<file path="config.mk">
export PLATFORM = asap7
export DESIGN_NAME = mem_stage_lsu
export DESIGN_NICKNAME = d
export VERILOG_FILES = /design/src/rtl/lsu_pkg.sv /design/src/rtl/load_extend.sv /design/src/rtl/mem_stage_lsu.sv
export SDC_FILE = /design/constraint.sdc
export NUM_CORES = 1
export LEC_CHECK = 0
export BUFFER_PORTS_ARGS = -buffer_cell BUFx2_ASAP7_75t_R
export CAP_MARGIN = 10
export CORE_ASPECT_RATIO = 1.5
export CORE_MARGIN = 2.5
export CORE_UTILIZATION = 58
export CORNER = TC
export CTS_CLUSTER_SIZE = 20
export DETAILED_ROUTE_END_ITERATION = 7
export MAX_ROUTING_LAYER = M5
export PLACE_DENSITY = 0.88
export SLEW_MARGIN = 5
export SYNTH_ARGS = -nofsm -noshare
export SYNTH_HDL_FRONTEND = slang
export SYNTH_SLANG_ARGS = --single-unit
</file>
<file path="constraint.sdc">
# times in ps, capacitances in fF
create_clock -name clock -period 790 [get_ports clock]
set_input_delay 158 -clock clock [delete_from_list [all_inputs] [get_ports clock]]
set_output_delay 158 -clock clock [all_outputs]
set_load 0.5 [all_outputs]
</file>
<file path="src/rtl/lsu_pkg.sv">
// Shared encodings for the memory-stage load/store unit.
package lsu_pkg;

  localparam logic [1:0] OP_NONE  = 2'b00;
  localparam logic [1:0] OP_LOAD  = 2'b01;
  localparam logic [1:0] OP_STORE = 2'b10;

  localparam logic [1:0] SZ_BYTE = 2'b00;
  localparam logic [1:0] SZ_HALF = 2'b01;
  localparam logic [1:0] SZ_WORD = 2'b10;

  typedef enum logic [1:0] {
    ST_IDLE   = 2'b00,
    ST_ACCESS = 2'b01,
    ST_RESP   = 2'b10
  } state_t;

  localparam logic [31:0] MEM_BASE_DEFAULT = 32'h0100_0000;

  function automatic logic [2:0] size_bytes(input logic [1:0] size);
    case (size)
      SZ_BYTE: size_bytes = 3'd1;
      SZ_HALF: size_bytes = 3'd2;
      default: size_bytes = 3'd4;
    endcase
  endfunction

endpackage

</file>
<file path="src/rtl/load_extend.sv">
// Combinational load-data extension: byte/half/word, signed or unsigned.
module load_extend
  import lsu_pkg::*;
#(
  parameter int XLEN = 32
) (
  input  logic [XLEN-1:0] data,
  input  logic [1:0]      size,
  input  logic            is_unsigned,
  output logic [XLEN-1:0] result
);

  always_comb begin
    result = data;
    case (size)
      SZ_BYTE: result = {{(XLEN-8){~is_unsigned & data[7]}}, data[7:0]};
      SZ_HALF: result = {{(XLEN-16){~is_unsigned & data[15]}}, data[15:0]};
      default: result = data;
    endcase
  end

endmodule

</file>
<file path="src/rtl/mem_stage_lsu.sv">
// Memory-stage LSU: IDLE -> ACCESS (one memory cycle) -> RESP handshake to writeback.
// Define LSU_MISALIGN_TRAP_EN to fault misaligned half/word accesses.
module mem_stage_lsu
  import lsu_pkg::*;
#(
  parameter int          XLEN      = 32,
  parameter logic [31:0] MEM_BASE  = MEM_BASE_DEFAULT,
  parameter int unsigned MEM_DEPTH = 1048576
) (
  input  logic            clock,
  input  logic            reset_n,
  input  logic            in_valid,
  output logic            in_ready,
  input  logic [1:0]      in_op,
  input  logic [1:0]      in_size,
  input  logic            in_unsigned,
  input  logic [31:0]     in_addr,
  input  logic [XLEN-1:0] in_wdata,
  input  logic [4:0]      in_rd,
  input  logic [31:0]     in_pc,
  input  logic            flush,
  output logic [31:0]     mem_address,
  output logic [XLEN-1:0] mem_data_in,
  output logic            mem_read_write,
  output logic [1:0]      mem_access_size,
  output logic            mem_is_signed,
  input  logic [XLEN-1:0] mem_data_out,
  output logic            out_valid,
  input  logic            out_ready,
  output logic [XLEN-1:0] out_result,
  output logic [4:0]      out_rd,
  output logic [31:0]     out_pc,
  output logic            out_wb_en,
  output logic            out_fault
);

  localparam logic [32:0] MEM_LAST = {1'b0, MEM_BASE} + 33'(MEM_DEPTH) - 33'd1;

  state_t          state;
  logic [1:0]      op_reg;
  logic            fault_reg;
  logic [1:0]      req_size;
  logic [32:0]     last_byte;
  logic            out_of_range;
  logic            misaligned;
  logic            is_mem_op;
  logic            req_fault;
  logic            accept;
  logic            load_unsigned;
  logic [XLEN-1:0] load_value;

  assign req_size     = (in_size == 2'b11) ? SZ_WORD : in_size;
  assign last_byte    = {1'b0, in_addr} + 33'(size_bytes(req_size)) - 33'd1;
  assign out_of_range = (in_addr < MEM_BASE) | (last_byte > MEM_LAST);
`ifdef LSU_MISALIGN_TRAP_EN
  assign misaligned   = ((req_size == SZ_HALF) & in_addr[0]) |
                        ((req_size == SZ_WORD) & (in_addr[1:0] != 2'b00));
`else
  assign misaligned   = 1'b0;
`endif
  assign is_mem_op    = (in_op == OP_LOAD) | (in_op == OP_STORE);
  assign req_fault    = is_mem_op & (out_of_range | misaligned);

  assign in_ready = ~flush & ((state == ST_IDLE) | ((state == ST_RESP) & out_ready));
  assign accept   = in_valid & in_ready;

  assign load_unsigned = ~mem_is_signed;

  load_extend #(.XLEN(XLEN)) u_load_extend (
    .data        (mem_data_out),
    .size        (mem_access_size),
    .is_unsigned (load_unsigned),
    .result      (load_value)
  );

  always_ff @(posedge clock or negedge reset_n) begin
    if (!reset_n) begin
      state           <= ST_IDLE;
      op_reg          <= OP_NONE;
      fault_reg       <= 1'b0;
      mem_address     <= '0;
      mem_data_in     <= '0;
      mem_read_write  <= 1'b0;
      mem_access_size <= 2'b00;
      mem_is_signed   <= 1'b0;
      out_valid       <= 1'b0;
      out_result      <= '0;
      out_rd          <= '0;
      out_pc          <= '0;
      out_wb_en       <= 1'b0;
      out_fault       <= 1'b0;
    end else begin
      // The write strobe is a one-cycle pulse; only an accepted store raises it.
      mem_read_write <= 1'b0;
      case (state)
        ST_ACCESS: begin
          if (flush) begin
            state <= ST_IDLE;
          end else begin
            state      <= ST_RESP;
            out_valid  <= 1'b1;
            out_fault  <= fault_reg;
            out_result <= ((op_reg == OP_LOAD) && !fault_reg) ? load_value : '0;
            out_wb_en  <= (op_reg == OP_LOAD) & ~fault_reg & (out_rd != 5'd0);
          end
        end
        ST_RESP: begin
          if (flush || out_ready) begin
            state     <= ST_IDLE;
            out_valid <= 1'b0;
          end
        end
        default: ;
      endcase

      if (accept) begin
        out_rd    <= in_rd;
        out_pc    <= in_pc;
        op_reg    <= is_mem_op ? in_op : OP_NONE;
        fault_reg <= req_fault;
        if (is_mem_op) begin
          state           <= ST_ACCESS;
          out_valid       <= 1'b0;
          mem_address     <= in_addr;
          mem_data_in     <= in_wdata;
          mem_access_size <= req_size;
          mem_is_signed   <= ~in_unsigned;
          mem_read_write  <= (in_op == OP_STORE) & ~req_fault;
        end else begin
          state      <= ST_RESP;
          out_valid  <= 1'b1;
          out_result <= in_addr;
          out_fault  <= 1'b0;
          out_wb_en  <= (in_rd != 5'd0);
        end
      end
    end
  end

endmodule

</file>
==> qor.yml, run 1 <==
status: "finished clean"
critPathMaxStageDelay_ps: 107
slew_headroom_pct: 17.7
grt_max_degree: 96
worst_setup_path_start_kind: "input port"
tritoncts: "built"
cts_setup_buffers: 0
synth_cell_types: 43
fin_setup_tns_ps: 0
io_pins: 284
die_x_um: 16.9
crit_fanout: 41
die_area_um2: 385
min_path_type: "reg2reg"
clock_latency_ps: 84
syn-cell-area_um2: 123
route.detailed.drc: 0
grt_pass1_wl_um: 5320
postSynthCellCount: 921
avgSynthCellArea_um2: 0.133
critPathKind: "in2reg"
yosysTopAreaCell: "DFFASRHQNx1"
avgViaCountPerCell: 7.10
rows: 65
post-route-min-period_ps: 490
fin_crit_sh_pct: 62.1
drt_iter0_drc: 352
path_delay_family: "simple AND/OR/NAND/NOR gates"
yosysWarnings: 1
clk_pin_slew_worst_paths_ps: 15
drt-total-wl_um: 3580
die_y_um: 22.8
drv_slew: 0
dp_hpwl_um: 2810
start_util_pct: 59.2
core_area_um2: 208
finalHoldViolations: 0
place_inst: 1412
grt_util_all_layers_pct: 14.2
tightest_slew_ps: 263
ys_ff_latch: 145
wl_per_cell_um: 2.49
grt_overflow: 0
wl_m2_um: 1060
root_buffer: "BUFx4"
cp_slowest_cell: "NAND2x1"
m3_length_um: 1740
ant_nets: 0
cts_max_path_buffers: 2
fin_skew_ps: 5.04
gp_congestion: 0.662
cts_sinks: 145
fin_nets: 1444
hold_buffers: 0
rsz0062_at_grt: "no"
netlist_top_cells_area: "DFFASRHQNx1 45%, AO21x1 11%, INVx1 6.4%"
crit_required_ps: 848
io_buffer_count: 283
antenna_cells: 0
drive_gt1_share_pct: 36.2
areaGrowthSynthToFinish_pct: 24.5
seq_area_frac_synth_pct: 44.7
routed-wl-m4_um: 535
dr.pass1.iters: 4
first_global_vias: 9341
final_cells: 1441
synth_top_area_share_pct: 44.7
powerDensity_mw_per_mm2: 5220
cts_made_buffers: 17
cts_resized: 0
path_cells: "BUFx2 -> INVx1 -> OA211x2 -> AND2x2 -> NAND2x1 -> BUFx6f -> AO21x1"
power_leakage_nw: 104
cp-end-kind: "flop"
vias: 10227
setup_viol: 0
path_buf_inv: 3
drv_cap: 0
arrival_ps: 549
fmax_mhz: 2040
vdd_ir_drop_max_v: 0.00210
cts-htree-levels: 4
==> per-layer routing <==
| layer | vias up | GRT usage (%) | share of wire [%] |
|---|---|---|---|
| M1 | 3705 | - | - |
| M2 | 5372 | 21.5 | 30 |
| M3 | 967 | 22.5 | 49 |
| M4 | 183 | 4.51 | 15 |
| M5 | 0 | 4.70 | 6.7 |
| M6 | 0 | - | 0 |
| M7 | - | - | 0 |
==> cells by family (layout without fill, tap and decap cells) <==
family | after synthesis | count (layout) | share of synthesized area, %
buf+inv | 249 | 495 | 11.4
flops | 145 | 145 | 44.7
xor+xnor | 14 | 14 | 1.85
other cells | 1 | 145 | 0.0356
compound gates | 281 | 281 | 23.9
simple gates | 231 | 231 | 18.2
==> final timing paths <==
kind                                        from                           to  slack [ps]  cells past startpoint
setup / recovery                           flush  mem_data_in[10]$_DFFE_PN0P_         300                      7
hold / removal             op_reg[0]$_DFFE_PN0P_        op_reg[0]$_DFFE_PN0P_          57                      1
setup reg to reg            state[0]$_DFFE_PN0P_  mem_data_in[10]$_DFFE_PN0P_         319                      5
hold reg to reg            op_reg[0]$_DFFE_PN0P_        op_reg[0]$_DFFE_PN0P_          57                      1
max in group asynchronous                reset_n   mem_address[6]$_DFFE_PN0P_         501                      2
min in group asynchronous                reset_n  mem_data_in[20]$_DFFE_PN0P_         100                      1
==> synthesized netlist by cell type <==
master / instances
AND4x1: 5
NAND2x1: 14
AO221x1: 33
OA22x2: 4
AND3x2: 1
INVx1: 179
OA21x2: 48
TIEHIx1: 1
BUFx3: 8
OA211x2: 11
XNOR2x1: 2
OR2x2: 4
OR3x1: 10
BUFx6f: 9
AND2x4: 1
AOI221x1: 1
XNOR2x2: 7
NOR3x1: 8
NOR2x1: 17
AOI211x1: 1
AO31x2: 1
BUFx4f: 6
OAI21x1: 5
AND5x1: 11
AOI21x1: 7
NOR3x2: 1
AOI22x1: 2
OR4x1: 15
OR5x1: 6
AO22x2: 1
OAI22x1: 1
NAND3x1: 6
DFFASRHQNx1: 145
AND3x1: 59
AO22x1: 4
XOR2x2: 5
BUFx2: 47
AND2x2: 72
AO211x2: 1
AO21x1: 152
AO32x1: 8
AO222x2: 1
AND4x2: 1
==> placed cells by master (no fill, tap or decap), types with 8 or more instances in the layout <==
cell         count
AND3x1          59
NOR2x1          17
TIEHIx1        145
OR3x1           10
INVx1          179
OR4x1           15
NOR3x1           8
OA21x2          48
AND2x2          72
NAND2x1         14
AO221x1         33
AND5x1          11
BUFx2          283
AO32x1           8
OA211x2         11
AO21x1         152
BUFx10          21
DFFASRHQNx1    145
==> area by class of cell <==
| class | count | area, um^2 |
|---|---|---|
| Sequential cell | 145 | 55.0 |
| Fill cell | 1162 | 54.6 |
| Multi-Input combinational cell | 526 | 53.9 |
| Timing Repair Buffer | 287 | 21.1 |
| Inverter | 179 | 7.83 |
| Tie cell | 145 | 6.34 |
| Clock buffer | 23 | 4.46 |
| Tap cell | 130 | 3.79 |
| Clock inverter | 6 | 0.539 |
==> stage by stage <==
stage	hold slack [ps]	utilization, %	instance area, um^2	total power, mW	setup WS [ps]
CTS	57.3	73.7	153	0.804	308
finish	56.9	73.7	153	0.799	300
global route	58.1	73.7	153	0.828	293
floorplan	54.8	-	129	0.486	327
global placement	57.2	71.3	148	0.598	232
detailed placement	57.6	71.3	148	0.602	225
==> power by group <==
part           switching, mW  total, mW  internal, mW
Clock                 0.0826      0.202         0.120
Combinational          0.141      0.297         0.156
Sequential            0.0208      0.300         0.279
Total                  0.244      0.799         0.555
No activity file was read; power rests on OpenSTA's default activity.
==> inputs of run 2 (changes only) <==
Settings changed: CORE_UTILIZATION 58 to 48, PLACE_DENSITY 0.88 to 0.78.
Clock period 790 ps to 410 ps, I/O delays scaled along.
==> run 2 against run 1 <==
- final cell count grew 3.9%
- sequential cell count stayed put
- critical path type is now reg2out
- highest routed layer unchanged
- clock skew grew 0.61 ps
- core utilization decreased by 11 points
- critical path depth is 4 lower
- register-to-register slack lost 230 ps
- die area rose by 15%
==> qor.yml, run 2 (same netlist as run 1, synthesis figures left out) <==
status: "finished clean"
vdd_ir_drop_max_v: 0.00305
cts_made_buffers: 17
drive_gt1_share_pct: 38.3
path_buf_inv: 2
fin_setup_tns_ps: 0
startpoint: "state[0]$_DFFE_PN0P_"
cts_setup_buffers: 0
critPathMaxStageDelay_ps: 74
die_y_um: 24.6
cts_sinks: 145
mostFrequentLayoutCells: "282 x BUFx2, 179 x INVx1, 152 x AO21x1"
fin_skew_ps: 5.65
n_fill_cell: 1398
cts-htree-levels: 4
reg2reg_from: "state[0]$_DFFE_PN0P_"
fmax_mhz: 2570
crit_fanout: 38
grt_max_degree: 55
drt_iter0_drc: 362
drv_slew: 0
reg2reg_depth: 6
m4_usage_pct: 5.12
p_total_mw: 1.56
grt_overflow: 0
dr.pass1.iters: 4
fin_nets: 1485
multi_input_area_um2: 53.9
path_cells: "OA211x2 -> BUFx3 -> BUFx2"
cp_num_cells: 3
worst_setup_path_start_kind: "flop"
path_delay_family: "buffers and inverters"
arrival_ps: 307
wl_per_cell_um: 2.47
route.detailed.drc: 0
powerDensity_mw_per_mm2: 9910
core_area_um2: 249
min_path_type: "in2async"
io_buffer_count: 283
m2_usage_pct: 18.5
slew_headroom_pct: 54.1
die_area_um2: 444
tightest_slew_ps: 147
hold_buffers: 0
cts_max_path_buffers: 2
avgViaCountPerCell: 6.86
drv_cap: 0
tritoncts: "built"
r2r_slack_ps: 89
ant_nets: 0
setup_viol: 0
io_pins: 284
clock_latency_ps: 87
post-route-min-period_ps: 389
dp_hpwl_um: 2950
areaGrowthSynthToFinish_pct: 28.0
r2r_end: "out_result[14]$_DFF_PN0_"
gp_congestion: 0.669
cts_resized: 0
crit_required_ps: 328
grt_busiest_layer: "M3"
critPathKind: "reg2out"
start_util_pct: 49.3
worstSetupEndpoint: "in_ready"
final_common_cell: "BUFx2"
first_global_vias: 9323
antenna_cells: 0
rows: 71
rsz0062_at_grt: "no"
cp-end-kind: "primary output"
cp_slowest_cell: "DFFASRHQNx1"
seq_area_um2: 55.0
drt-total-wl_um: 3690
grt_util_all_layers_pct: 12.8
root_buffer: "BUFx4"
finalHoldViolations: 0
power_leakage_nw: 110
use_m3_pct: 20.0
grt_pass1_wl_um: 5410
die_x_um: 18.1
vias: 10264
fin_crit_sh_pct: 94.8
clk_pin_slew_worst_paths_ps: 15
==> run 2: changes by cell type in the layout (fill, tap and decap cells not counted), sizes merged <==
| cell | change |
|---|---|
| BUF | +40 |
| INV | +4 |
==> run 2: worst min path at each step <==
stage | start | to | slack (ps) | cells after the start
6_report | reset_n | out_pc[29]$_DFFE_PN0P_ | 16 | 1
5_1_grt | in_wdata[2] | mem_data_in[2]$_DFFE_PN0P_ | 10 | 2
4_1_cts | in_wdata[2] | mem_data_in[2]$_DFFE_PN0P_ | 14 | 2
3_5_place_dp | op_reg[0]$_DFFE_PN0P_ | op_reg[0]$_DFFE_PN0P_ | 57 | 1
3_3_place_gp | op_reg[0]$_DFFE_PN0P_ | op_reg[0]$_DFFE_PN0P_ | 56 | 1
2_1_floorplan | op_reg[0]$_DFFE_PN0P_ | op_reg[0]$_DFFE_PN0P_ | 55 | 1
==> run 2: report_power, final <==
group | internal [mW] | leakage (nW) | switching, mW
sequential | 0.537 | 24.8 | 0.0393
clock | 0.229 | 7.45 | 0.172
combinational | 0.309 | 77.2 | 0.273
==> run 2: per-stage QoR <==
step	utilization, %	setup slack [ps]	cells	hold slack [ps]	cell area [um^2]
CTS	63.1	19.4	1497	14.2	157
floorplan	-	23.4	1065	54.8	129
finish	63.1	21.4	1497	15.6	157
global placement	61.0	5.02	1465	56.4	152
detailed placement	61.0	3.60	1465	57.0	152
global route	63.1	7.15	1497	10.5	157
==> run 2: area by class of cell <==
class	count	share of cell area, %
Multi-Input combinational cell	526	34.3
Timing Repair Buffer	328	15.9
Tie cell	145	4.03
Sequential cell	145	34.9
Inverter	179	4.98
Clock buffer	22	2.75
Tap cell	142	2.63
Clock inverter	10	0.556
==> run 2: routing by layer <==
| metal | part of all wire (%) | vias to the layer above | wire length (um) |
|---|---|---|---|
| M1 | - | 3789 | - |
| M2 | 32 | 5514 | 1190 |
| M6 | 0 | 0 | 0 |
| M5 | 6.6 | 0 | 245 |
| M4 | 13 | 184 | 484 |
| M7 | 0 | - | 0 |
| M3 | 48 | 777 | 1770 |
